The PDK used here is IHP SG13G2 with a modified .lib file: the timing, capacitance and power values were changed, while the .lef, .gds and wire RC files are unchanged. All results below are for the modified .lib, and differ from what the original PDK gives.

[config.mk]
export PLATFORM = ihp-sg13g2
export DESIGN_NAME = axi_ddrx_cmd_arbiter_flat
export DESIGN_NICKNAME = d
export VERILOG_FILES = /design/src/rtl/axi_ddrx_cmd_arbiter_if.sv /design/src/rtl/axi_ddrx_cmd_arbiter.sv /design/src/flat_wrapper.sv
export SDC_FILE = /design/constraint.sdc
export NUM_CORES = 1
export LEC_CHECK = 0
export BUFFER_PORTS_ARGS = -buffer_cell sg13g2_buf_2
export CAP_MARGIN = 40
export CELL_PAD_IN_SITES_DETAIL_PLACEMENT = 1
export CELL_PAD_IN_SITES_GLOBAL_PLACEMENT = 1
export CORE_MARGIN = 20
export CORE_UTILIZATION = 37
export DETAILED_ROUTE_END_ITERATION = 10
export LIB_FILES = /design/modified/sg13g2_stdcell_typ_1p20V_25C.lib
export PLACE_DENSITY_LB_ADDON = 0.25
export SETUP_SLACK_MARGIN = 0.5
export SYNTH_ARGS = -nofsm -noshare
export SYNTH_HDL_FRONTEND = slang
export SYNTH_SLANG_ARGS = --single-unit
[constraint.sdc]
create_clock -name clk -period 3.76 [get_ports clk]
set_clock_uncertainty 0.1 [all_clocks]
set_input_delay 0.376 -clock clk [delete_from_list [all_inputs] [get_ports clk]]
set_output_delay 0.376 -clock clk [all_outputs]
set_load 0.01 [all_outputs]
[src/rtl/axi_ddrx_cmd_arbiter_if.sv]
// AXI AW/AR address channels plus the DDRx native command port of axi_ddrx_cmd_arbiter.
// Handshake: a transfer happens on a rising clk edge where valid && ready; valid never waits on ready.
interface axi_ddrx_cmd_arbiter_if #(
    parameter int C_ADDR_WIDTH = 32,
    parameter int C_ID_WIDTH   = 3,
    parameter int C_LEN_WIDTH  = 8
);
    logic [C_ID_WIDTH-1:0]   s_axi_awid;
    logic [C_ADDR_WIDTH-1:0] s_axi_awaddr;
    logic [C_LEN_WIDTH-1:0]  s_axi_awlen;
    logic                    s_axi_awvalid;
    logic                    s_axi_awready;

    logic [C_ID_WIDTH-1:0]   s_axi_arid;
    logic [C_ADDR_WIDTH-1:0] s_axi_araddr;
    logic [C_LEN_WIDTH-1:0]  s_axi_arlen;
    logic                    s_axi_arvalid;
    logic                    s_axi_arready;

    logic                    cmd_valid;
    logic                    cmd_ready;
    logic                    cmd_wr;
    logic [C_ADDR_WIDTH-1:0] cmd_addr;
    logic [C_LEN_WIDTH-1:0]  cmd_len;
    logic [C_ID_WIDTH-1:0]   cmd_id;
    logic                    cmd_last;

    modport slave (
        input  s_axi_awid, s_axi_awaddr, s_axi_awlen, s_axi_awvalid,
        input  s_axi_arid, s_axi_araddr, s_axi_arlen, s_axi_arvalid,
        input  cmd_ready,
        output s_axi_awready, s_axi_arready,
        output cmd_valid, cmd_wr, cmd_addr, cmd_len, cmd_id, cmd_last
    );

    modport master (
        output s_axi_awid, s_axi_awaddr, s_axi_awlen, s_axi_awvalid,
        output s_axi_arid, s_axi_araddr, s_axi_arlen, s_axi_arvalid,
        output cmd_ready,
        input  s_axi_awready, s_axi_arready,
        input  cmd_valid, cmd_wr, cmd_addr, cmd_len, cmd_id, cmd_last
    );
endinterface

[src/rtl/axi_ddrx_cmd_arbiter.sv]
// AW/AR arbiter and boundary burst splitter feeding the DDRx native command port.
// Optional grant statistics counters are enabled with the ARB_STATS_EN macro.
module axi_ddrx_cmd_arbiter #(
    parameter int C_ADDR_WIDTH      = 32,
    parameter int C_ID_WIDTH        = 3,
    parameter int C_LEN_WIDTH       = 8,
    parameter int C_DATA_BYTES_LOG2 = 2,
    parameter int C_SPLIT_LOG2      = 10,
    parameter int C_ARB_MODE        = 1,
    parameter int C_WR_STARVE_LIMIT = 8
) (
    input  logic clk,
    input  logic reset,
    axi_ddrx_cmd_arbiter_if.slave bus,
    output logic dbg_state
`ifdef ARB_STATS_EN
    ,
    input  logic        stat_clr,
    output logic [31:0] stat_rd_grants,
    output logic [31:0] stat_wr_grants
`endif
);
    localparam int LW = C_LEN_WIDTH;
    localparam int CW = (LW + 1 > C_SPLIT_LOG2 + 1) ? LW + 1 : C_SPLIT_LOG2 + 1;
    localparam logic [7:0] STARVE_LIM = 8'(C_WR_STARVE_LIMIT);

    typedef enum logic {IDLE, ISSUE} state_t;

    state_t          state;
    logic [LW:0]     rem;
    logic            rr_last_wr;
    logic [7:0]      starve_cnt;

    logic                    grant_wr;
    logic                    grant_fire;
    logic [C_ADDR_WIDTH-1:0] sel_addr;
    logic [LW-1:0]           sel_len;
    logic [C_ID_WIDTH-1:0]   sel_id;
    logic [LW:0]             sel_beats;
    logic [LW:0]             first_beats;
    logic [LW:0]             cur_beats;
    logic [C_ADDR_WIDTH-1:0] nxt_addr;
    logic [LW:0]             nxt_rem;
    logic [LW:0]             nxt_beats;

    // Beats of one piece: the rest of the burst, capped at the distance to the next boundary.
    function automatic logic [LW:0] piece_beats(input logic [C_SPLIT_LOG2-1:0] off,
                                                input logic [LW:0] remain);
        logic [CW-1:0] bytes_to_bnd;
        logic [CW-1:0] beats_to_bnd;
        bytes_to_bnd = (CW'(1) << C_SPLIT_LOG2) - CW'(off);
        beats_to_bnd = bytes_to_bnd >> C_DATA_BYTES_LOG2;
        if (CW'(remain) < beats_to_bnd) piece_beats = remain;
        else                            piece_beats = beats_to_bnd[LW:0];
    endfunction

    always_comb begin
        grant_wr = 1'b0;
        if (C_ARB_MODE == 0) begin
            if (bus.s_axi_awvalid && bus.s_axi_arvalid) grant_wr = !rr_last_wr;
            else                                        grant_wr = bus.s_axi_awvalid;
        end else begin
            grant_wr = bus.s_axi_awvalid && (!bus.s_axi_arvalid || starve_cnt >= STARVE_LIM);
        end
    end

    // No new grant while a ready pulse is out: the master still shows the accepted request.
    assign grant_fire = (state == IDLE) && (bus.s_axi_awvalid || bus.s_axi_arvalid) &&
                        !bus.s_axi_awready && !bus.s_axi_arready;

    assign sel_addr    = grant_wr ? bus.s_axi_awaddr : bus.s_axi_araddr;
    assign sel_len     = grant_wr ? bus.s_axi_awlen  : bus.s_axi_arlen;
    assign sel_id      = grant_wr ? bus.s_axi_awid   : bus.s_axi_arid;
    assign sel_beats   = {1'b0, sel_len} + 1'b1;
    assign first_beats = piece_beats(sel_addr[C_SPLIT_LOG2-1:0], sel_beats);

    assign cur_beats = {1'b0, bus.cmd_len} + 1'b1;
    assign nxt_addr  = bus.cmd_addr + (C_ADDR_WIDTH'(cur_beats) << C_DATA_BYTES_LOG2);
    assign nxt_rem   = rem - cur_beats;
    assign nxt_beats = piece_beats(nxt_addr[C_SPLIT_LOG2-1:0], nxt_rem);

    assign dbg_state = (state == ISSUE);

    always_ff @(posedge clk) begin
        if (reset) begin
            state             <= IDLE;
            rem               <= '0;
            rr_last_wr        <= 1'b1;
            starve_cnt        <= '0;
            bus.s_axi_awready <= 1'b0;
            bus.s_axi_arready <= 1'b0;
            bus.cmd_valid     <= 1'b0;
            bus.cmd_wr        <= 1'b0;
            bus.cmd_addr      <= '0;
            bus.cmd_len       <= '0;
            bus.cmd_id        <= '0;
            bus.cmd_last      <= 1'b0;
        end else begin
            bus.s_axi_awready <= 1'b0;
            bus.s_axi_arready <= 1'b0;
            case (state)
                IDLE: begin
                    if (grant_fire) begin
                        state         <= ISSUE;
                        bus.cmd_valid <= 1'b1;
                        bus.cmd_wr    <= grant_wr;
                        bus.cmd_id    <= sel_id;
                        bus.cmd_addr  <= sel_addr;
                        bus.cmd_len   <= LW'(first_beats - 1'b1);
                        bus.cmd_last  <= (first_beats == sel_beats);
                        rem           <= sel_beats;
                        rr_last_wr    <= grant_wr;
                        if (grant_wr || !bus.s_axi_awvalid) starve_cnt <= '0;
                        else if (starve_cnt < STARVE_LIM)   starve_cnt <= starve_cnt + 8'd1;
                    end
                end
                ISSUE: begin
                    if (bus.cmd_ready) begin
                        if (bus.cmd_last) begin
                            state         <= IDLE;
                            bus.cmd_valid <= 1'b0;
                            if (bus.cmd_wr) bus.s_axi_awready <= 1'b1;
                            else            bus.s_axi_arready <= 1'b1;
                        end else begin
                            bus.cmd_addr <= nxt_addr;
                            bus.cmd_len  <= LW'(nxt_beats - 1'b1);
                            bus.cmd_last <= (nxt_beats == nxt_rem);
                            rem          <= nxt_rem;
                        end
                    end
                end
                default: state <= IDLE;
            endcase
        end
    end

`ifdef ARB_STATS_EN
    always_ff @(posedge clk) begin
        if (reset || stat_clr) begin
            stat_rd_grants <= '0;
            stat_wr_grants <= '0;
        end else if (grant_fire) begin
            if (grant_wr && stat_wr_grants != 32'hFFFF_FFFF)
                stat_wr_grants <= stat_wr_grants + 32'd1;
            if (!grant_wr && stat_rd_grants != 32'hFFFF_FFFF)
                stat_rd_grants <= stat_rd_grants + 32'd1;
        end
    end
`endif
endmodule

[src/flat_wrapper.sv]
// flat-port wrapper written by rule: the top's interface ports become plain ports
module axi_ddrx_cmd_arbiter_flat 
#(
    parameter int C_ADDR_WIDTH      = 32,
    parameter int C_ID_WIDTH        = 3,
    parameter int C_LEN_WIDTH       = 8,
    parameter int C_DATA_BYTES_LOG2 = 2,
    parameter int C_SPLIT_LOG2      = 10,
    parameter int C_ARB_MODE        = 1,
    parameter int C_WR_STARVE_LIMIT = 8
)
  (clk, reset, dbg_state, bus_s_axi_awid, bus_s_axi_awaddr, bus_s_axi_awlen, bus_s_axi_awvalid, bus_s_axi_arid, bus_s_axi_araddr, bus_s_axi_arlen, bus_s_axi_arvalid, bus_cmd_ready, bus_s_axi_awready, bus_s_axi_arready, bus_cmd_valid, bus_cmd_wr, bus_cmd_addr, bus_cmd_len, bus_cmd_id, bus_cmd_last);
  axi_ddrx_cmd_arbiter_if #(.C_ADDR_WIDTH(C_ADDR_WIDTH), .C_ID_WIDTH(C_ID_WIDTH), .C_LEN_WIDTH(C_LEN_WIDTH)) bus_i ();
  input  logic clk;
  input  logic reset;
  output logic dbg_state;
  input wire logic [$bits(bus_i.s_axi_awid)-1:0] bus_s_axi_awid;
  input wire logic [$bits(bus_i.s_axi_awaddr)-1:0] bus_s_axi_awaddr;
  input wire logic [$bits(bus_i.s_axi_awlen)-1:0] bus_s_axi_awlen;
  input wire logic [$bits(bus_i.s_axi_awvalid)-1:0] bus_s_axi_awvalid;
  input wire logic [$bits(bus_i.s_axi_arid)-1:0] bus_s_axi_arid;
  input wire logic [$bits(bus_i.s_axi_araddr)-1:0] bus_s_axi_araddr;
  input wire logic [$bits(bus_i.s_axi_arlen)-1:0] bus_s_axi_arlen;
  input wire logic [$bits(bus_i.s_axi_arvalid)-1:0] bus_s_axi_arvalid;
  input wire logic [$bits(bus_i.cmd_ready)-1:0] bus_cmd_ready;
  output wire logic [$bits(bus_i.s_axi_awready)-1:0] bus_s_axi_awready;
  output wire logic [$bits(bus_i.s_axi_arready)-1:0] bus_s_axi_arready;
  output wire logic [$bits(bus_i.cmd_valid)-1:0] bus_cmd_valid;
  output wire logic [$bits(bus_i.cmd_wr)-1:0] bus_cmd_wr;
  output wire logic [$bits(bus_i.cmd_addr)-1:0] bus_cmd_addr;
  output wire logic [$bits(bus_i.cmd_len)-1:0] bus_cmd_len;
  output wire logic [$bits(bus_i.cmd_id)-1:0] bus_cmd_id;
  output wire logic [$bits(bus_i.cmd_last)-1:0] bus_cmd_last;
  assign bus_i.s_axi_awid = bus_s_axi_awid;
  assign bus_i.s_axi_awaddr = bus_s_axi_awaddr;
  assign bus_i.s_axi_awlen = bus_s_axi_awlen;
  assign bus_i.s_axi_awvalid = bus_s_axi_awvalid;
  assign bus_i.s_axi_arid = bus_s_axi_arid;
  assign bus_i.s_axi_araddr = bus_s_axi_araddr;
  assign bus_i.s_axi_arlen = bus_s_axi_arlen;
  assign bus_i.s_axi_arvalid = bus_s_axi_arvalid;
  assign bus_i.cmd_ready = bus_cmd_ready;
  assign bus_s_axi_awready = bus_i.s_axi_awready;
  assign bus_s_axi_arready = bus_i.s_axi_arready;
  assign bus_cmd_valid = bus_i.cmd_valid;
  assign bus_cmd_wr = bus_i.cmd_wr;
  assign bus_cmd_addr = bus_i.cmd_addr;
  assign bus_cmd_len = bus_i.cmd_len;
  assign bus_cmd_id = bus_i.cmd_id;
  assign bus_cmd_last = bus_i.cmd_last;
  axi_ddrx_cmd_arbiter #(.C_ADDR_WIDTH(C_ADDR_WIDTH), .C_ID_WIDTH(C_ID_WIDTH), .C_LEN_WIDTH(C_LEN_WIDTH), .C_DATA_BYTES_LOG2(C_DATA_BYTES_LOG2), .C_SPLIT_LOG2(C_SPLIT_LOG2), .C_ARB_MODE(C_ARB_MODE), .C_WR_STARVE_LIMIT(C_WR_STARVE_LIMIT)) u_core (.clk(clk), .reset(reset), .bus(bus_i), .dbg_state(dbg_state));
endmodule
[ihp-sg13g2_excerpts/config.mk]
# Excerpt of ihp-sg13g2/config.mk
# The design's config.mk overrides what is set with ?=.
export DONT_USE_CELLS += \
sg13g2_lgcp_1 \
sg13g2_sighold \
sg13g2_slgcp_1 \
sg13g2_dfrbp_2
export IO_PLACER_V ?= Metal2
export IO_PLACER_H ?= Metal3
export MIN_ROUTING_LAYER    ?= Metal2
export MAX_ROUTING_LAYER    ?= Metal5
[ihp-sg13g2_excerpts/tech.lef]
# Excerpt of ihp-sg13g2/lef/sg13g2_tech.lef
LAYER Metal2
  TYPE ROUTING ;
  DIRECTION VERTICAL ;
  PITCH 0.48 ;
  WIDTH 0.20 ;
END Metal2
LAYER Metal3
  TYPE ROUTING ;
  DIRECTION HORIZONTAL ;
  PITCH 0.42 ;
  WIDTH 0.20 ;
END Metal3
LAYER Metal4
  TYPE ROUTING ;
  DIRECTION VERTICAL ;
  PITCH 0.48 ;
  WIDTH 0.20 ;
END Metal4
LAYER Metal5
  TYPE ROUTING ;
  DIRECTION HORIZONTAL ;
  PITCH 0.42 ;
  WIDTH 0.20 ;
END Metal5
# Excerpt of ihp-sg13g2/lef/sg13g2_stdcell.lef
SITE CoreSite
  CLASS CORE ;
  SIZE 0.48 BY 3.78 ;
END CoreSite
[ihp-sg13g2_excerpts/setRC.tcl]
# Excerpt of ihp-sg13g2/setRC.tcl
# Resistance in kohm and capacitance in pF, per um of wire. Final timing uses extracted values instead.
set_layer_rc -layer Metal2 -resistance 2.53519E-03 -capacitance 1.69121E-04
set_layer_rc -layer Metal3 -resistance 1.54329E-03 -capacitance 1.82832E-04
set_layer_rc -layer Metal4 -resistance 6.31424E-04 -capacitance 1.66454E-04
set_layer_rc -layer Metal5 -resistance 6.84051E-04 -capacitance 8.57431E-05
set_wire_rc -signal -resistance 2.07259E-03 -capacitance 1.73072E-04
set_wire_rc -clock -resistance 2.48603E-03 -capacitance 1.44812E-04
[ihp-sg13g2_excerpts/modified/cells.lib]
/* modified .lib: these are not the original PDK's values */
/* Excerpt of the modified library that the flow read. It holds, for a selection of cell families,
   the type with the most instances after synthesis of the first run. Some cells of the worst setup
   path after layout of the first run are included. Delay tables are given for some arcs of that
   path, cut to the rows and columns near its slews and loads. Of an arc's conditions, only those
   that set its delay on the path are kept. Further tables are examples, with their first few index
   points only. Other cells, attributes and tables are omitted. */
/* /design/modified/sg13g2_stdcell_typ_1p20V_25C.lib (modified) */
library (sg13g2_stdcell_typ_1p20V_25C) {
  delay_model : table_lookup;
  capacitive_load_unit (1,pf);
  leakage_power_unit : "1pW";
  time_unit : "1ns";
  voltage_unit : "1V";
  nom_voltage : 1.2;
  power_lut_template (POWER_7x7ds1) {
    variable_1 : input_transition_time;
    variable_2 : total_output_net_capacitance;
  }
  lu_table_template (TIMING_DELAY_7x7ds1) {
    variable_1 : input_net_transition;
    variable_2 : total_output_net_capacitance;
  }
  power_lut_template (passive_POWER_7x1ds1) {
    variable_1 : input_transition_time;
  }
  cell (sg13g2_a21oi_1) {
    area : 9.072;
    cell_leakage_power : 68.6862;
    pin (Y) {
      direction : "output";
      function : "!((A1*A2)+B1)";
      internal_power () {
        related_pin : "B1";
        rise_power (POWER_7x7ds1) {
          index_1 ("0.0186, 0.0966");
          index_2 ("0.001, 0.0234");
          values ( \
            "0.00244731, 0.00293559", \
            "0.00238244, 0.00266401" \
          );
        }
      }
    }
    pin (A1) {
      direction : "input";
      capacitance : 0.00213988;
    }
    pin (A2) {
      direction : "input";
      capacitance : 0.00216514;
    }
    pin (B1) {
      direction : "input";
      capacitance : 0.00204359;
    }
  }
  cell (sg13g2_a22oi_1) {
    area : 10.8486;
    pin (Y) {
      direction : "output";
      function : "!((A1*A2)+(B1*B2))";
      timing () {
        related_pin : "B2";
        timing_sense : negative_unate;
        timing_type : combinational;
        when : "(A1 * !A2)";
        cell_fall (TIMING_DELAY_7x7ds1) {
          index_1 ("0.0186, 0.0966");
          index_2 ("0.001, 0.0234");
          values ( \
            "0.0408312, 0.151639", \
            "0.0706234, 0.201094" \
          );
        }
      }
    }
    pin (A1) {
      direction : "input";
      capacitance : 0.00220356;
    }
    pin (A2) {
      direction : "input";
      capacitance : 0.00219794;
    }
    pin (B1) {
      direction : "input";
      capacitance : 0.00215689;
    }
    pin (B2) {
      direction : "input";
      capacitance : 0.00214093;
    }
  }
  cell (sg13g2_and2_1) {
    area : 9.072;
    cell_leakage_power : 123.849;
    pin (X) {
      direction : "output";
      function : "(A*B)";
      timing () {
        related_pin : "A";
        timing_sense : positive_unate;
        timing_type : combinational;
        cell_rise (TIMING_DELAY_7x7ds1) {
          index_1 ("0.0186, 0.0966, 0.174");
          index_2 ("0.001, 0.0234");
          values ( \
            "0.0822089, 0.167502", \
            "0.122124, 0.208624", \
            "0.148318, 0.235842" \
          );
        }
      }
    }
    pin (A) {
      direction : "input";
      capacitance : 0.0020849;
    }
    pin (B) {
      direction : "input";
      capacitance : 0.00207962;
    }
  }
  cell (sg13g2_buf_1) {
    area : 7.2576;
    cell_leakage_power : 88.2536;
    pin (X) {
      direction : "output";
      function : "A";
    }
    pin (A) {
      direction : "input";
      capacitance : 0.00185598;
    }
  }
  cell (sg13g2_buf_2) {
    area : 9.072;
    pin (X) {
      direction : "output";
      function : "A";
      timing () {
        related_pin : "A";
        timing_sense : positive_unate;
        timing_type : combinational;
        cell_rise (TIMING_DELAY_7x7ds1) {
          index_1 ("0.0186, 0.0966");
          index_2 ("0.001, 0.0468");
          values ( \
            "0.0678426, 0.152704", \
            "0.113145, 0.199315" \
          );
        }
      }
    }
    pin (A) {
      direction : "input";
      capacitance : 0.00214779;
    }
  }
  cell (sg13g2_dfrbpq_1) {
    area : 48.9888;
    cell_leakage_power : 311.415;
    pin (Q) {
      direction : "output";
      function : "IQ";
    }
    pin (CLK) {
      direction : "input";
      capacitance : 0.00199417;
      internal_power () {
        rise_power (passive_POWER_7x1ds1) {
          index_1 ("0.0186, 0.0966");
          values ( \
            "0.0115991, 0.0111935" \
          );
        }
      }
    }
    pin (D) {
      direction : "input";
      capacitance : 0.00102213;
    }
    pin (RESET_B) {
      direction : "input";
      capacitance : 0.0036624;
    }
    ff (IQ,IQN) {
      clear : "RESET_B'";
      clocked_on : "CLK";
      next_state : "D";
    }
  }
  cell (sg13g2_dfrbpq_2) {
    area : 50.8032;
    pin (Q) {
      direction : "output";
      function : "IQ";
      timing () {
        related_pin : "CLK";
        timing_sense : non_unate;
        timing_type : rising_edge;
        cell_rise (TIMING_DELAY_7x7ds1) {
          index_1 ("0.0186, 0.0966, 0.174");
          index_2 ("0.001, 0.0468");
          values ( \
            "0.231121, 0.330158", \
            "0.282939, 0.381963", \
            "0.318387, 0.417389" \
          );
        }
      }
    }
    pin (CLK) {
      direction : "input";
      capacitance : 0.00200092;
    }
    pin (D) {
      direction : "input";
      capacitance : 0.00102476;
    }
    pin (RESET_B) {
      direction : "input";
      capacitance : 0.00369412;
    }
    ff (IQ,IQN) {
      clear : "RESET_B'";
      clocked_on : "CLK";
      next_state : "D";
    }
  }
  cell (sg13g2_inv_1) {
    area : 5.4432;
    cell_leakage_power : 44.1022;
    pin (Y) {
      direction : "output";
      function : "!(A)";
      timing () {
        related_pin : "A";
        timing_sense : negative_unate;
        timing_type : combinational;
        cell_rise (TIMING_DELAY_7x7ds1) {
          index_1 ("0.0186, 0.0966, 0.174");
          index_2 ("0.001, 0.0234, 0.039");
          values ( \
            "0.0363995, 0.150268, 0.226802", \
            "0.0705051, 0.225461, 0.305045", \
            "0.087543, 0.285023, 0.373889" \
          );
        }
      }
    }
    pin (A) {
      direction : "input";
      capacitance : 0.00263805;
    }
  }
  cell (sg13g2_mux2_1) {
    area : 18.144;
    cell_leakage_power : 192.144;
    pin (X) {
      direction : "output";
      function : "(!S*A0)+(S*A1)";
      timing () {
        related_pin : "S";
        timing_sense : negative_unate;
        timing_type : combinational;
        when : "(A0 * !A1)";
        cell_fall (TIMING_DELAY_7x7ds1) {
          index_1 ("0.0186, 0.0966, 0.174");
          index_2 ("0.001, 0.0234");
          values ( \
            "0.176031, 0.259949", \
            "0.21843, 0.302256", \
            "0.245448, 0.329124" \
          );
        }
      }
    }
    pin (A0) {
      direction : "input";
      capacitance : 0.00247469;
    }
    pin (A1) {
      direction : "input";
      capacitance : 0.0025673;
    }
    pin (S) {
      direction : "input";
      capacitance : 0.00449478;
    }
  }
  cell (sg13g2_nand2_1) {
    area : 7.2576;
    cell_leakage_power : 67.4338;
    pin (Y) {
      direction : "output";
      function : "!(A*B)";
    }
    pin (A) {
      direction : "input";
      capacitance : 0.00196243;
    }
    pin (B) {
      direction : "input";
      capacitance : 0.00202512;
    }
  }
  cell (sg13g2_nand3_1) {
    area : 9.072;
    pin (Y) {
      direction : "output";
      function : "!(A*B*C)";
      timing () {
        related_pin : "A";
        timing_sense : negative_unate;
        timing_type : combinational;
        cell_fall (TIMING_DELAY_7x7ds1) {
          index_1 ("0.0966, 0.174");
          index_2 ("0.001, 0.0234");
          values ( \
            "0.104825, 0.327792", \
            "0.129306, 0.381017" \
          );
        }
      }
    }
    pin (A) {
      direction : "input";
      capacitance : 0.00195824;
    }
    pin (B) {
      direction : "input";
      capacitance : 0.00204645;
    }
    pin (C) {
      direction : "input";
      capacitance : 0.00202584;
    }
  }
  cell (sg13g2_nor2_1) {
    area : 7.2576;
    cell_leakage_power : 72.9727;
    pin (Y) {
      direction : "output";
      function : "!(A+B)";
    }
    pin (A) {
      direction : "input";
      capacitance : 0.0022197;
    }
    pin (B) {
      direction : "input";
      capacitance : 0.00213091;
    }
  }
  cell (sg13g2_nor3_1) {
    area : 9.072;
    pin (Y) {
      direction : "output";
      function : "!(A+B+C)";
      timing () {
        related_pin : "B";
        timing_sense : negative_unate;
        timing_type : combinational;
        cell_rise (TIMING_DELAY_7x7ds1) {
          index_1 ("0.0186, 0.0966");
          index_2 ("0.001, 0.0234, 0.039");
          values ( \
            "0.0920142, 0.348513, 0.524938", \
            "0.124463, 0.385573, 0.562474" \
          );
        }
      }
    }
    pin (A) {
      direction : "input";
      capacitance : 0.00219802;
    }
    pin (B) {
      direction : "input";
      capacitance : 0.00220625;
    }
    pin (C) {
      direction : "input";
      capacitance : 0.00211609;
    }
  }
  cell (sg13g2_o21ai_1) {
    area : 9.072;
    cell_leakage_power : 106.378;
    pin (Y) {
      direction : "output";
      function : "!((A1+A2)*B1)";
      timing () {
        related_pin : "A1";
        timing_sense : negative_unate;
        timing_type : combinational;
        cell_rise (TIMING_DELAY_7x7ds1) {
          index_1 ("0.0186, 0.0966");
          index_2 ("0.001, 0.0234");
          values ( \
            "0.078873, 0.26388", \
            "0.112511, 0.302118" \
          );
        }
      }
      internal_power () {
        related_pin : "B1";
        rise_power (POWER_7x7ds1) {
          index_1 ("0.0186, 0.0966");
          index_2 ("0.001, 0.0234, 0.039");
          values ( \
            "0.00112199, 0.00146223, 0.00145718", \
            "0.00102038, 0.00130586, 0.00133168" \
          );
        }
      }
    }
    pin (A1) {
      direction : "input";
      capacitance : 0.00337155;
    }
    pin (A2) {
      direction : "input";
      capacitance : 0.0033406;
    }
    pin (B1) {
      direction : "input";
      capacitance : 0.00320963;
    }
  }
  cell (sg13g2_or2_1) {
    area : 9.072;
    cell_leakage_power : 71.2349;
    pin (X) {
      direction : "output";
      function : "(A+B)";
      timing () {
        related_pin : "A";
        timing_sense : positive_unate;
        timing_type : combinational;
        cell_rise (TIMING_DELAY_7x7ds1) {
          index_1 ("0.0186, 0.0966, 0.174");
          index_2 ("0.001, 0.0234, 0.039");
          values ( \
            "0.0907504, 0.196969, 0.266896", \
            "0.150584, 0.257645, 0.327658", \
            "0.18917, 0.297631, 0.367577" \
          );
        }
      }
    }
    pin (A) {
      direction : "input";
      capacitance : 0.00170344;
    }
    pin (B) {
      direction : "input";
      capacitance : 0.00158501;
    }
  }
  cell (sg13g2_tiehi) {
    area : 7.2576;
    cell_leakage_power : 46.4529;
    pin (L_HI) {
      direction : "output";
      function : "1";
    }
  }
  cell (sg13g2_xnor2_1) {
    area : 14.5152;
    cell_leakage_power : 81.8021;
    pin (Y) {
      direction : "output";
      function : "!(A^B)";
      timing () {
        related_pin : "B";
        timing_sense : positive_unate;
        timing_type : combinational;
        when : "A";
        cell_rise (TIMING_DELAY_7x7ds1) {
          index_1 ("0.0186, 0.0966, 0.174");
          index_2 ("0.001, 0.0234, 0.039");
          values ( \
            "0.0932585, 0.184808, 0.243454", \
            "0.137453, 0.231067, 0.290259", \
            "0.1667, 0.261538, 0.321014" \
          );
        }
      }
    }
    pin (A) {
      direction : "input";
      capacitance : 0.00562179;
    }
    pin (B) {
      direction : "input";
      capacitance : 0.00508831;
    }
  }
}
(results with the modified .lib)
# Word level (Yosys, flattened, before mapping)
# Index checks and enable logic that the tools add are counted.
# Widths: inputs -> output; s select.
totals:
  output_inout_bits: 49
  ff_bits: 66
  inputBits: 91
classes:
  order_cmp: 4
  mux: 33
  bitwise: 3
  n_reduce_logical: 18
  n_addsub: 9
  eq_ne: 6
op_table:
  columns: ["cell", "count"]
  rows:
  - ["$mux 32", 4]
  - ["$pmux 32 s2", 1]
  - ["$mux 8", 6]
  - ["$mux 9", 5]
  - ["$add 32x11->32", 1]
  - ["$sub 11x10->11 const A", 2]
  - ["$add 8x1->9 const B", 2]
  - ["$eq 9x9->1", 2]
  - ["$lt 9x9->1", 2]
  - ["$pmux 9 s2", 1]
  - ["$pmux 8 s2", 1]
  - ["$sub 8x1->8 const B", 2]
  - ["$mux 1", 11]
  - ["$reduce_and 3->1", 3]
  - ["$sub 9x9->9", 1]
  - ["$add 8x1->8 const B", 1]
  - ["$ge 8x4->1 const B", 1]
  - ["$lt 8x4->1 const B", 1]
  - ["$pmux 1 s2", 3]
  - ["$logic_and 1x1->1", 4]
  - ["$logic_not 1->1", 4]
  - ["$ne 2x1->1 const B", 2]
  - ["$ne 2x2->1 const B", 2]
  - ["$reduce_and 2->1", 2]
  - ["5 further kinds", 9]

# Logic depth before layout (Yosys ltp)
# Gate-level depths: netlist of the first run.
logic_depth:
  ltp_word: 10
  ltp_mapped: 22

# Least setup slack after synthesis of the first run
# No wires, ideal clock.
synth_timing:
  path_kind: "register to register"
  from: "register u_core.bus.cmd_len[2] (netlist name)"
  to: "register u_core.bus.cmd_len[5] (netlist name)"
  path_slack_ns: 0.179
  path_stages_with_launch: 20
  arrival_ns: 3.305
  path_buffers: 4
  period_less_slack_ns: 3.581
  setup_ns: 0.175
  cell_sequence: "dfrbpq_1 buf_8 and2_1 buf_4 or2_1 buf_2 or4_1 nand4_1 nand2_2 or4_1 a21oi_1 nor3_2 or3_1 a21o_1 buf_8 mux2_1 a21oi_1 nand4_1 and3_1 or3_1"
synth_via:
  elab_chain_cells: 9
  word_cells_on_any_way: 10
  cone_classes: "add/sub: 5; order compare: 1; mux: 4"
synth_lines:
  columns: ["element", "line_no", "source"]
  rows:
  - ["$add 8x1->9 *", "axi_ddrx_cmd_arbiter.sv:77", "assign cur_beats = {1'b0, bus.cmd_len} + 1'b1;"]
  - ["$add 32x11->32", "axi_ddrx_cmd_arbiter.sv:78", "assign nxt_addr = bus.cmd_addr + (C_ADDR_WIDTH'(cur_beats) << C_DATA_BYTES_LOG2);"]
  - ["$sub 11x10->11", "axi_ddrx_cmd_arbiter.sv:51", "bytes_to_bnd = (CW'(1) << C_SPLIT_LOG2) - CW'(off);"]
  - ["$lt 9x9->1", "axi_ddrx_cmd_arbiter.sv:53", "if (CW'(remain) < beats_to_bnd) piece_beats = remain;"]
  - ["$mux 9 *", "axi_ddrx_cmd_arbiter.sv:53", null]
  - ["$sub 8x1->8 *", "axi_ddrx_cmd_arbiter.sv:126", "bus.cmd_len <= LW'(nxt_beats - 1'b1);"]
  - ["$mux 8 *", "axi_ddrx_cmd_arbiter.sv:119", "if (bus.cmd_last) begin"]
  - ["$mux 8 *", "axi_ddrx_cmd_arbiter.sv:118", "if (bus.cmd_ready) begin"]
  - ["$pmux 8 s2 *", "axi_ddrx_cmd_arbiter.sv:101", "case (state)"]
# Every way passes the cells marked *; elsewhere a longest branch is shown, timed or not. The select of a mux whose other input is x is not followed.
# A chain may end at the register's enable or synchronous reset.

# Worst setup path after layout of the first run
layout_timing:
  from: "register u_core.bus.cmd_len[0] (netlist name)"
  to: "register u_core.bus.cmd_len[1] (netlist name)"
layout_via:
  elab_chain_cells: 9
  word_cells_on_any_way: 10
  cone_classes: "add/sub: 5; order compare: 1; mux: 4"
layout_lines:
  columns: ["element", "line_no"]
  rows:
  - ["$add 8x1->9 *", "axi_ddrx_cmd_arbiter.sv:77"]
  - ["$add 32x11->32", "axi_ddrx_cmd_arbiter.sv:78"]
  - ["$sub 11x10->11", "axi_ddrx_cmd_arbiter.sv:51"]
  - ["$lt 9x9->1", "axi_ddrx_cmd_arbiter.sv:53"]
  - ["$mux 9 *", "axi_ddrx_cmd_arbiter.sv:53"]
  - ["$sub 8x1->8 *", "axi_ddrx_cmd_arbiter.sv:126"]
  - ["$mux 8 *", "axi_ddrx_cmd_arbiter.sv:119"]
  - ["$mux 8 *", "axi_ddrx_cmd_arbiter.sv:118"]
  - ["$pmux 8 s2 *", "axi_ddrx_cmd_arbiter.sv:101"]
# Marked as above.

# The excerpt's cells in the synthesized netlist of the first run
synth_cells_by_type:
  columns: ["cell_type", "count", "area_um2"]
  rows:
  - ["a21oi_1", 114, 1034.2]
  - ["o21ai_1", 110, 997.9]
  - ["nor2_1", 108, 783.8]
  - ["nand2_1", 95, 689.5]
  - ["buf_1", 69, 500.8]
  - ["dfrbpq_1", 62, 3037.3]
  - ["nor3_1", 42, 381.0]
  - ["inv_1", 42, 228.6]
  - ["xnor2_1", 39, 566.1]
  - ["mux2_1", 36, 653.2]
  - ["and2_1", 32, 290.3]
  - ["a22oi_1", 28, 303.8]
  - ["nand3_1", 26, 235.9]
  - ["buf_2", 17, 154.2]
  - ["or2_1", 17, 154.2]
  - ["tiehi", 1, 7.3]
  - ["other types (22)", 197, 2556.5]
  - ["all cells", 1035, 12574.5]

# Worst setup path after layout of the first run, arc by arc
# Extracted parasitics: loads include the wires, and delays are computed at the effective capacitance, not at the whole load.
layout_path_start:
  path_kind: "register to register"
  launch_clock_arrival_ns: 0.3366
layout_path_arcs:
  columns: ["cell_type", "arc", "edge_in_out", "input_wire_delay_ns", "in_slew_ns", "load_pF", "cell_delay_ns"]
  rows:
  - ["dfrbpq_2", "CLK to Q", "rise to rise", 0.0000, 0.0309, 0.0238, 0.2884]
  - ["buf_2", "A to X", "rise to rise", 0.0001, 0.0828, 0.0098, 0.1215]
  - ["buf_1", "A to X", "rise to rise", 0.0002, 0.0404, 0.0122, 0.1114]
  - ["buf_4", "A to X", "rise to rise", 0.0001, 0.0706, 0.0319, 0.1500]
  - ["nand2_1", "B to Y", "rise to fall", 0.0002, 0.0585, 0.0062, 0.1067]
  - ["a21oi_2", "A2 to Y", "fall to rise", 0.0000, 0.0973, 0.0067, 0.1136]
  - ["xor2_1", "B to X", "rise to rise", 0.0000, 0.0708, 0.0129, 0.2258]
  - ["buf_1", "A to X", "rise to rise", 0.0001, 0.1801, 0.0108, 0.1625]
  - ["a21o_1", "A1 to X", "rise to rise", 0.0002, 0.0682, 0.0042, 0.1339]
  - ["a22oi_1", "B2 to Y", "rise to fall", 0.0000, 0.0408, 0.0165, 0.1299]
  - ["buf_1", "A to X", "fall to fall", 0.0003, 0.2036, 0.0066, 0.1516]
  - ["nor3_1", "B to Y", "fall to rise", 0.0001, 0.0430, 0.0037, 0.1333]
  - ["a221oi_1", "C1 to Y", "rise to fall", 0.0000, 0.1266, 0.0090, 0.0998]
  - ["a21o_1", "B1 to X", "fall to fall", 0.0002, 0.1348, 0.0077, 0.1817]
  - ["a22oi_1", "A2 to Y", "fall to rise", 0.0001, 0.0492, 0.0153, 0.1858]
  - ["a21o_2", "A1 to X", "rise to rise", 0.0002, 0.1980, 0.0285, 0.2421]
  - ["buf_8", "A to X", "rise to rise", 0.0005, 0.0895, 0.0111, 0.1140]
  - ["buf_1", "A to X", "rise to rise", 0.0001, 0.0272, 0.0054, 0.0800]
  - ["mux2_1", "S to X", "rise to fall", 0.0000, 0.0378, 0.0064, 0.2065]
  - ["xor2_1", "B to X", "fall to rise", 0.0000, 0.0569, 0.0106, 0.1663]
  - ["xnor2_1", "B to Y", "rise to rise", 0.0000, 0.1597, 0.0040, 0.1739]
  - ["nand3_1", "A to Y", "rise to fall", 0.0000, 0.1159, 0.0028, 0.1297]
  - ["a21oi_1", "A1 to Y", "fall to rise", 0.0000, 0.1012, 0.0028, 0.1003]
layout_path_end:
  arrival_ns: 3.8482
  required_ns: 3.8154
  path_slack_ns: -0.0328

(results with the modified .lib)
==> summary.txt, run 1 <==
Floorplan
  • Initial Util: 37.7%
  • Num rows: 48
  • Die Ht: 224 um
  • Die X: 224 um
  • Tap Count: 0
  • Num ports: 140
  • Die ar.: 50300 sq um
  • Core Region: 33400 sq um

Timing
  • PnR worst setup slack: -0.0328 ns
  • F_max: 0.264 GHz
  • Final setup vio count: 3
  • Final period util: 101%
  • Final Hold Violating Endpoints: 0
  • Slew headroom: 79.9%
  • Worst slew pin tran: 0.503 ns
  • Max-fanout violation count: 1
  • Hold WS: 0.176 ns
  • Min cycle time layout: 3.79 ns
  • RSZ-0062 raised after global routing: true
  • Slew Limit Fails: 0

Worst hold path
  • Hold endpoint: u_core.bus.cmd_addr[27]$_SDFFE_PP0P_
  • Hold WC Path Type: in -> reg
  • Hold Crit Depth: 2
  • Hold wc startpoint: reset

Run
  • Maxcap violations: 0

Clock tree
  • CTS tree: done
  • Hold Buf Count CTS: 0
  • Root Buffer: buf_8
  • Cts bufs inserted: 17
  • Clk slew on worst S/H paths: 0.03 ns
  • Clk Latency, worst-skew pair: 0.34 ns
  • H-tree levels: 4
  • Clock Sinks: 62
  • Deepest clock path buffer count: 2

GRT
  • Global route overflow: 0
  • Largest net degree at the start of global routing: 17
  • Total track usage: 9.86%
  • First-pass GRT wire length: 58100 um
  • Initial antenna violation count: 0
  • Vias in the first global route: 8648

Synth
  • Yosys top cell area share: 24.2%
  • Seq/Total Area, Yosys: 24.2%
  • Yosys warns: 1
  • Commonest cells post-synth: a21oi_1 (114), o21ai_1 (110), nor2_1 (108)
  • Top cells by area, synth: dfrbpq_1 (24%), a21oi_1 (8.2%), o21ai_1 (7.9%)
  • Synth area leader: dfrbpq_1
  • Synth unique cells: 38
  • Flops & latches, synth: 62
  • Main flop type after synthesis: dfrbpq_1
  • Synth Instances: 1035
  • Post-Syn Area: 12600 sq um
  • Cell with the most instances after synthesis: a21oi_1
  • Syn avg cell area: 12.2 sq um

Power
  • PwrDens: 253 nW/um^2
  • Lkg Pwr: 765 nW
  • Max VDD drop: 7330 uV

Drt
  • 1st-pass router iterations: 5
  • Drt via density: 5.86
  • Detail Route Antenna Nets: 0
  • Mean routed wirelength per cell: 26.6 um
  • 1st-iter DRT viols: 467
  • Detailed-route DRC error count: 0
  • Routed WL: 38300 um
  • Via count: 8416

Placed design
  • Dpl hpwl: 29700 um
  • Final Wtd Congestion: 0.573
  • IO Port Bufs: 139

Finish
  • # nets final: 1515
  • Area delta synth->final: 32.0%
  • Final Util: 49.8%
  • Share of cells above drive strength 1: 19.2%
  • Diode count: 0

Critical path
  • R2r setup slk: -0.03 ns
  • Reg2reg path depth: 22
  • R2r startpoint: u_core.bus.cmd_len[0]$_SDFFE_PP0P_
  • Crit end category: flip-flop
  • Critical path launch point type: flip-flop
  • Req. time, crit path: 3.82 ns
  • RR Endpoint: u_core.bus.cmd_len[1]$_SDFFE_PP0P_
  • Worst EP arrival: 3.85 ns
  • CP peak stage delay: 0.29 ns
  • Kind of critical path: reg -> reg
  • Worst path cell trace: buf_2, buf_1, buf_4, nand2_1, a21oi_2, xor2_1, buf_1, a21o_1, a22oi_1, buf_1, nor3_1, a221oi_1, a21o_1, a22oi_1, a21o_2, buf_8, buf_1, mux2_1, xor2_1, xnor2_1, nand3_1, a21oi_1
  • CP max FO: 8
  • Slowest-stage cell, CP: dfrbpq_2
  • Most used cell, CP: buf_1

Status
  • Status: finished with violations
  • Failing checks: fanout limit, setup timing
-- registers in the layout (all words and copies together) (netlist names) --
name / flops
u_core.bus.cmd_wr: 1
u_core.starve_cnt: 4
u_core.bus.s_axi_arready: 1
u_core.dbg_state: 1
u_core.bus.cmd_addr: 32
u_core.bus.cmd_id: 3
u_core.bus.s_axi_awready: 1
u_core.bus.cmd_last: 1
u_core.rem: 9
u_core.bus.cmd_len: 8
u_core.bus.cmd_valid: 1
-- cell type report --
cell class / count / area [sq um]
inverter: 43 / 238
tie: 62 / 450
clock buffer: 32 / 862
fill: 2600 / 16800
multi-input combinational: 825 / 8550
sequential: 62 / 3050
timing repair buffer: 413 / 3450
-- cells by family (layout without fill, tap and decap cells) --
logic type	after synthesis	in the layout	synth area share, %
buf+inv	147	488	9.96
other cells	1	62	0.0577
simple gates	427	427	29.7
flops	62	62	24.2
xor+xnor	57	57	6.58
compound gates	305	305	24.3
mux	36	36	5.19
-- worst max-delay path: cells and delay by family (launching register included) --
kind | cells | cell delay, ns
compound gates | 8 | 1.18
xor+xnor | 3 | 0.57
mux | 1 | 0.21
flops | 1 | 0.29
buf+inv | 7 | 0.88
simple gates | 3 | 0.37
-- report_power, final --
group	total [W]	internal [W]	switching [W]
combinational	0.00216	0.00100	0.00116
sequential	0.00118	0.00109	0.0000859
clock	0.000869	0.000644	0.000224
-- cell usage in the layout (no fill, tap or decap), types with 11 or more instances in the layout --
cell / instances
a21oi_2: 16
and3_1: 11
buf_1: 245
nand3_1: 26
nand2_2: 11
and2_1: 27
o21ai_1: 110
buf_16: 17
tiehi: 62
or2_1: 17
nand2_1: 86
a21o_1: 23
inv_1: 41
nor3_1: 33
nand4_1: 14
a221oi_1: 26
a21oi_1: 101
xor2_1: 18
nor2b_1: 15
nand2b_1: 22
nor2_1: 100
dfrbpq_1: 55
nor3_2: 11
nor2_2: 11
mux2_1: 35
xnor2_1: 39
buf_2: 175
a22oi_1: 28
-- how the worst max path moves through the flow --
stage | from | cells after the start | slack [ns] | to
after floorplan | u_core.bus.cmd_len[2]$_SDFFE_PP0P_ | 19 | 0.31 | u_core.bus.cmd_len[5]$_SDFFE_PP0P_
after global placement | bus_s_axi_arvalid | 18 | -0.01 | u_core.bus.cmd_len[5]$_SDFFE_PP0P_
after detailed placement | bus_s_axi_arvalid | 20 | -0.12 | u_core.bus.cmd_len[7]$_SDFFE_PP0P_
after CTS | u_core.bus.cmd_len[0]$_SDFFE_PP0P_ | 17 | 0.16 | u_core.bus.cmd_len[5]$_SDFFE_PP0P_
after global routing | u_core.bus.cmd_len[0]$_SDFFE_PP0P_ | 20 | -0.25 | u_core.bus.cmd_len[5]$_SDFFE_PP0P_
final | u_core.bus.cmd_len[0]$_SDFFE_PP0P_ | 22 | -0.03 | u_core.bus.cmd_len[1]$_SDFFE_PP0P_
-- metrics by stage --
step	TNS, ns	total power (W)	cells	setup WS [ns]	cell area, sq um
6_report	-0.0653	0.00421	1437	-0.0328	16600
5_1_grt	-3.52	0.00449	1437	-0.251	16600
4_1_cts	0	0.00410	1413	0.155	16200
3_5_place_dp	-0.411	0.00306	1299	-0.118	14500
3_3_place_gp	-0.0133	0.00301	1299	-0.0133	14500
2_1_floorplan	0	0.00250	1096	0.305	13100
-- layer usage --
metal   global-route usage, %  routed length [um]  vias up
Metal5                      0                   0        -
Metal2                   25.7               21100     3931
Metal3                   14.9               16300      132
Metal4                      0                 764        0
Metal1                      -                   -     4353
-- timing repair --
item                                    in CTS  in global routing
pin swaps                                   60                 50
setup buffers                               82                 24
gates resized for setup                     47                 38
endpoints found under the setup margin      25                 31
Power figures use the tool's default switching activity.
==> run 2, diff against run 1 <==
clock period = 3.3 ns   (was 3.76 ns; I/O delays follow)
(results with the modified .lib)
==> run 2 against run 1 <==
  * The run still ends with fanout limit, setup timing unresolved
  * Via count is 6.0% higher
  * Worst setup slack worse by 0.53 ns
  * Largest cell class unchanged
  * Critical endpoint is now u_core.bus.cmd_len[5]$_SDFFE_PP0P_
  * First-iteration DRC count is 9.9% higher
  * Highest routed layer is now Metal5
  * Clock power is 15% higher
  * Utilization is 2.4 points higher
  * Combinational power is 21% higher
  * Non-clock buffer count is 123 higher
==> summary.txt, run 2 (synthesis results as in run 1) <==
GRT
  • Initial antenna violation count: 0 (unchanged)
  • Total track usage: 10.2% (+0.33 points)
  • Vias in the first global route: 9078 (+5.0%)
  • First-pass GRT wire length: 60300 um (+3.6%)
  • Largest net degree at the start of global routing: 17 (unchanged)
  • Global route overflow: 0 (unchanged)

Finish
  • Non-filler instance count after layout: 1560 (+8.6%)
  • Area delta synth->final: 38.5%
  • Diode count: 0 (unchanged)
  • Share of cells above drive strength 1: 17.9% (-1.3 points)
  • Largest regs: u_core.bus.cmd_addr: 32 flops, u_core.rem: 9 flops, u_core.bus.cmd_len: 8 flops
  • Final Util: 52.2% (+2.4 points)
  • Max reg flops: 32 (unchanged)
  • Top reg by flops: u_core.bus.cmd_addr
  • Commonest non-fill, non-tap cell in the layout: buf_1
  • Commonest cells after routing, fill and taps aside: buf_1 (353), buf_2 (191), o21ai_1 (110)
  • # nets final: 1638 (+8.1%)

Floorplan
  • Tap Count: 0 (unchanged)
  • Num rows: 48 (unchanged)
  • Die ar.: 50300 sq um (unchanged)
  • Initial Util: 37.7% (unchanged)
  • Core Region: 33400 sq um (unchanged)
  • Die X: 224 um (unchanged)
  • Num ports: 140 (unchanged)
  • Die Ht: 224 um (unchanged)

Drt
  • Detailed-route DRC error count: 0 (unchanged)
  • Drt via density: 5.72 (-2.3%)
  • Routed WL: 39600 um (+3.5%)
  • 1st-pass router iterations: 5 (unchanged)
  • Metal3 Routed Length: 16200 um (-1.2%)
  • WL Metal4: 1400 um (+84%)
  • Mean routed wirelength per cell: 25.4 um (-4.7%)
  • 1st-iter DRT viols: 513 (+9.9%)
  • Metal2 WL: 22000 um (+4.1%)
  • Via count: 8922 (+6.0%)
  • Detail Route Antenna Nets: 0 (unchanged)

Timing
  • Final setup vio count: 23 (+20)
  • Final Hold Violating Endpoints: 0 (unchanged)
  • Final period util: 117% (+16 points)
  • Slew headroom: 81.5% (+1.5 points)
  • RSZ-0062 raised after global routing: true
  • Min cycle time layout: 3.86 ns (+0.0650 ns)
  • F_max: 0.259 GHz (-1.7%)
  • Setup TNS: -5.90 ns (-5.83 ns)
  • Worst slew pin tran: 0.465 ns (-0.0382 ns)
  • PnR worst setup slack: -0.558 ns (-0.525 ns)
  • Slew Limit Fails: 0 (unchanged)
  • Max-fanout violation count: 1 (unchanged)

Placed design
  • Final Wtd Congestion: 0.571 (-0.47%)
  • Place WS: -0.533 ns (-0.415 ns)
  • DP Cell Count: 1469 (+13%)
  • Dpl hpwl: 31500 um (+6.3%)
  • IO Port Bufs: 139 (unchanged)

Power
  • Max VDD drop: 10600 uV (+45%)
  • PwrDens: 284 nW/um^2 (+12%)
  • Lkg Pwr: 716 nW (-6.4%)

Clock tree
  • Deepest clock path buffer count: 2 (unchanged)
  • Hold Buf Count CTS: 0 (unchanged)
  • CTS tree: done
  • H-tree levels: 4 (unchanged)
  • Root Buffer: buf_8
  • Clock Sinks: 62 (unchanged)
  • Clk slew on worst S/H paths: 0.03 ns (about the same)
  • Clk Latency, worst-skew pair: 0.35 ns (about the same)
  • Cts bufs inserted: 17 (unchanged)

Worst hold path
  • Hold wc startpoint: reset
  • Hold endpoint: u_core.bus.cmd_addr[9]$_SDFFE_PP0P_
  • Hold Crit Depth: 2 (unchanged)
  • Hold WC Path Type: in -> reg

Critical path
  • R2r startpoint: u_core.bus.cmd_len[0]$_SDFFE_PP0P_
  • Req. time, crit path: 3.38 ns (-0.44 ns)
  • Kind of critical path: reg -> reg
  • Critical path launch point type: flip-flop
  • Crit end category: flip-flop
  • R2r setup slk: -0.56 ns (-0.53 ns)
  • RR Endpoint: u_core.bus.cmd_len[5]$_SDFFE_PP0P_
  • CP max FO: 7 (-1)
  • Reg2reg path depth: 20 (-9.1%)
  • Worst EP arrival: 3.94 ns (+0.09 ns)

Status
  • Status: finished with violations
  • Failing checks: fanout limit, setup timing

Run
  • Maxcap violations: 0 (unchanged)
## run 2: cell types whose count changed in the layout (fill, tap and decap cells not counted), sizes merged
| cell | previous run | this run |
|---|---|---|
| buf | 445 | 568 |
## run 2: how the worst max path moves through the flow
stage,from,cells past startpoint,to,slack (ns)
after floorplan,u_core.bus.cmd_len[2]$_SDFFE_PP0P_,19,u_core.bus.cmd_len[5]$_SDFFE_PP0P_,-0.15
after global placement,bus_s_axi_arvalid,20,u_core.bus.cmd_len[5]$_SDFFE_PP0P_,-0.44
after detailed placement,bus_s_axi_arvalid,20,u_core.bus.cmd_len[5]$_SDFFE_PP0P_,-0.53
after CTS,u_core.bus.cmd_len[0]$_SDFFE_PP0P_,20,u_core.bus.cmd_len[6]$_SDFFE_PP0P_,-0.40
after global routing,u_core.bus.cmd_len[0]$_SDFFE_PP0P_,21,u_core.bus.cmd_len[7]$_SDFFE_PP0P_,-0.79
final,u_core.bus.cmd_len[0]$_SDFFE_PP0P_,20,u_core.bus.cmd_len[5]$_SDFFE_PP0P_,-0.56
## run 2: what timing repair did
item / 4_1_cts / 5_1_grt
setup buffers: 37 / 22
gates resized for setup: 29 / 29
endpoints found under the hold margin: 0 / 0
pin swaps: 31 / 31
setup endpoints to repair: 30 / 34
## run 2: final cells by class
cell class / instances / area [sq um]
clock buffer: 32 / 862
fill: 2615 / 15900
inverter: 43 / 238
multi-input combinational: 825 / 8490
sequential: 62 / 3050
tie: 62 / 450
timing repair buffer: 536 / 4330
## run 2: per-stage QoR
step / cell area, sq um / hold slack (ns) / power (W)
detailed placement: 15800 / 0.288 / 0.00368
global placement: 15800 / 0.276 / 0.00362
finish: 17400 / 0.103 / 0.00495
floorplan: 13100 / 0.276 / 0.00286
global route: 17400 / 0.104 / 0.00530
CTS: 17100 / 0.0939 / 0.00480
## run 2: where the power goes
part / total, W / internal, W / switching (W)
logic: 0.00262 / 0.00125 / 0.00138
registers: 0.00133 / 0.00124 / 0.0000833
clock network: 0.00100 / 0.000735 / 0.000266
## run 2: worst max-delay path: stages, from the launching register on
cell	delay, ns
dfrbpq_2	0.27
buf_8	0.10
nor2_2	0.08
a221oi_1	0.11
buf_2	0.16
or4_1	0.34
nand4_1	0.13
nand2_2	0.09
or4_1	0.38
buf_1	0.13
a21oi_2	0.12
nor3_2	0.07
or3_1	0.29
a21oi_2	0.09
buf_2	0.13
buf_1	0.09
a21oi_2	0.04
nor4_2	0.23
nand4_1	0.32
nor4_1	0.20
or3_1	0.21
## run 2: metal layers
metal	up-vias	share of wire, %	GRT usage, %
Metal1	4612	-	-
Metal2	4079	56	26.9
Metal3	229	41	15.0
Metal4	2	3.5	0.252
Metal5	-	0.0051	0
==> run 3, diff against run 2 <==
GPL_TIMING_DRIVEN = 0   (was not set)
(results with the modified .lib)
==> run 3 against run 2 <==
  * The run still ends with fanout limit, setup timing unresolved
  * Clock power is essentially flat
  * Via count grew 1.6%
  * Global-route usage up 1.7 points
  * Non-clock buffer count shrank 83
  * Count of clock-buffer cells in the layout is the same
  * Register-to-register slack lost 0.28 ns
  * Combinational power grew 11%
  * Highest routed layer unchanged
  * Largest power group unchanged
  * Wire length up 15%
  * Sequential share of layout area is essentially flat
  * Largest cell class unchanged
==> summary.txt, run 3 (synthesis results as in run 1) <==
Run
  • Maxcap violations: 0 (unchanged)

Critical path
  • Most used cell, CP: buf_1
  • Req. time, crit path: 3.33 ns (-0.05 ns)
  • Slowest-stage cell, CP: or4_1
  • Kind of critical path: reg -> reg
  • Critical Path Source: u_core.bus.cmd_len[2]$_SDFFE_PP0P_
  • R2r startpoint: u_core.bus.cmd_len[2]$_SDFFE_PP0P_
  • Crit end category: flip-flop
  • Worst EP arrival: 4.17 ns (+0.23 ns)
  • CP Buf/Inv Count: 15 (+10)
  • CP max FO: 5 (-2)
  • CP peak stage delay: 0.34 ns (-0.04 ns)
  • Delay-heaviest family, CP: simple AND/OR/NAND/NOR gates
  • Critical path launch point type: flip-flop

GRT
  • Vias in the first global route: 9130 (+0.57%)
  • Global route overflow: 0 (unchanged)
  • Largest net degree at the start of global routing: 17 (unchanged)
  • Total track usage: 11.8% (+1.7 points)
  • First-pass GRT wire length: 67800 um (+13%)
  • Initial antenna violation count: 0 (unchanged)

Finish
  • Final Util: 52.1% (-0.060 points)
  • Max reg flops: 32 (unchanged)
  • Diode count: 0 (unchanged)
  • Commonest non-fill, non-tap cell in the layout: buf_1
  • Finished Cell Area: 17400 sq um (-0.11%)
  • # nets final: 1555 (-5.1%)
  • Largest regs: u_core.bus.cmd_addr: 32 flops, u_core.rem: 9 flops, u_core.bus.cmd_len: 8 flops
  • Top reg by flops: u_core.bus.cmd_addr
  • Area delta synth->final: 38.3%
  • Commonest cells after routing, fill and taps aside: buf_1 (226), buf_2 (207), o21ai_1 (110)
  • Share of cells above drive strength 1: 23.2% (+5.3 points)

Drt
  • Metal2 WL: 23300 um (+6.0%)
  • 1st-iter DRT viols: 545 (+6.2%)
  • Drt via density: 6.14 (+7.3%)
  • Via count: 9063 (+1.6%)
  • 1st-pass router iterations: 5 (unchanged)
  • Routed WL: 45700 um (+15%)
  • Mean routed wirelength per cell: 30.9 um (+22%)
  • WL Metal4: 2820 um (+100%)
  • Detail Route Antenna Nets: 0 (unchanged)
  • Detailed-route DRC error count: 0 (unchanged)
  • Metal3 Routed Length: 19500 um (+21%)

Clock tree
  • Hold Buf Count CTS: 0 (unchanged)
  • Root Buffer: buf_8
  • CTS tree: done
  • Cts bufs inserted: 17 (unchanged)
  • H-tree levels: 4 (unchanged)
  • Deepest clock path buffer count: 2 (unchanged)
  • Clk slew on worst S/H paths: 0.03 ns (about the same)
  • Clk Latency, worst-skew pair: 0.35 ns (about the same)
  • Clock Sinks: 62 (unchanged)

Power
  • PwrDens: 301 nW/um^2 (+5.9%)
  • Power, Total: 0.00524 W (+5.8%)
  • Lkg Pwr: 744 nW (+3.9%)
  • Max VDD drop: 8090 uV (-24%)

Worst hold path
  • Hold WC Path Type: in -> reg
  • Hold wc startpoint: bus_cmd_ready

Timing
  • F_max: 0.242 GHz (-6.7%)
  • Min cycle time layout: 4.14 ns (+0.279 ns)
  • Slew headroom: 77.2% (-4.2 points)
  • Max-fanout violation count: 1 (unchanged)
  • Final period util: 125% (+8.5 points)
  • Setup TNS: -9.91 ns (-4.01 ns)
  • Worst slew pin tran: 0.571 ns (+0.106 ns)
  • Final Hold Violating Endpoints: 0 (unchanged)
  • Final setup vio count: 25 (+8.7%)
  • PnR worst setup slack: -0.837 ns (-0.279 ns)
  • RSZ-0062 raised after global routing: true
  • Slew Limit Fails: 0 (unchanged)

Floorplan
  • Die Ht: 224 um (unchanged)
  • Tap Count: 0 (unchanged)
  • Num ports: 140 (unchanged)
  • Num rows: 48 (unchanged)
  • Core Region: 33400 sq um (unchanged)
  • Initial Util: 37.7% (unchanged)
  • Die X: 224 um (unchanged)
  • Die ar.: 50300 sq um (unchanged)

Placed design
  • Area of placed instances: 14700 sq um (-7.0%)
  • Final Wtd Congestion: 0.564 (-1.2%)
  • Dpl hpwl: 34500 um (+9.4%)
  • IO Port Bufs: 137 (-1.4%)

Status
  • Status: finished with violations
  • Failing checks: fanout limit, setup timing
[run 3: cell count changes in the layout (fill, tap and decap cells not counted), moves of 3 or more]
cell / delta
buf_8: +18
buf_16: +3
buf_2: +16
a21oi_1: -7
nor2_1: -9
a21oi_2: +7
nor2_2: +9
buf_4: +7
buf_1: -127
[run 3: area by class of cell]
type | instances | area [sq um]
fillers | 2525 | 16000
multi-input cells | 825 | 8580
repair buffers | 349 | 3110
flip-flops and latches | 62 | 3050
plain buffers | 104 | 1100
clock buffers | 32 | 862
tie cells | 62 | 450
inverters | 43 | 240
[run 3: where the power goes]
part           total (W)  internal, W  switching [W]
sequential       0.00132      0.00124      0.0000708
clock            0.00101     0.000735       0.000276
combinational    0.00291      0.00141        0.00151
[run 3: what timing repair did]
item                                    in CTS  in global routing
pin swaps                                   70                 45
endpoints found under the setup margin      40                 46
setup buffers                              143                 16
gates resized for setup                     85                 48
[run 3: routing by layer]
metal	share of wire (%)	GRT usage, %
Metal5	0.026	0
Metal4	6.2	0.678
Metal3	43	17.8
Metal2	51	30.3
[run 3: final timing paths]
path	slack, ns	depth (start not counted)	end
setup / recovery	-0.84	28	u_core.bus.cmd_len[6]$_SDFFE_PP0P_
hold / removal	0.20	3	u_core.bus.s_axi_arready$_SDFF_PP0_
setup reg to reg	-0.84	28	u_core.bus.cmd_len[6]$_SDFFE_PP0P_
hold reg to reg	0.31	2	u_core.bus.cmd_id[2]$_SDFFE_PP0P_
[run 3: worst reg2reg max path: cells and delay by family (launching register included)]
family / cells / stage delay, ns
mux: 3 / 0.54
compound gates: 1 / 0.07
buf+inv: 15 / 1.33
xor+xnor: 1 / 0.16
simple gates: 8 / 1.47
flops: 1 / 0.26
[run 3: through the flow]
stage	worst slack, ns	cells	hold WS (ns)
detailed placement	-1.55	1286	0.294
CTS	-0.569	1461	0.185
floorplan	-0.149	1096	0.276
global placement	-1.04	1233	0.283
finish	-0.837	1477	0.196
global route	-1.07	1477	0.189
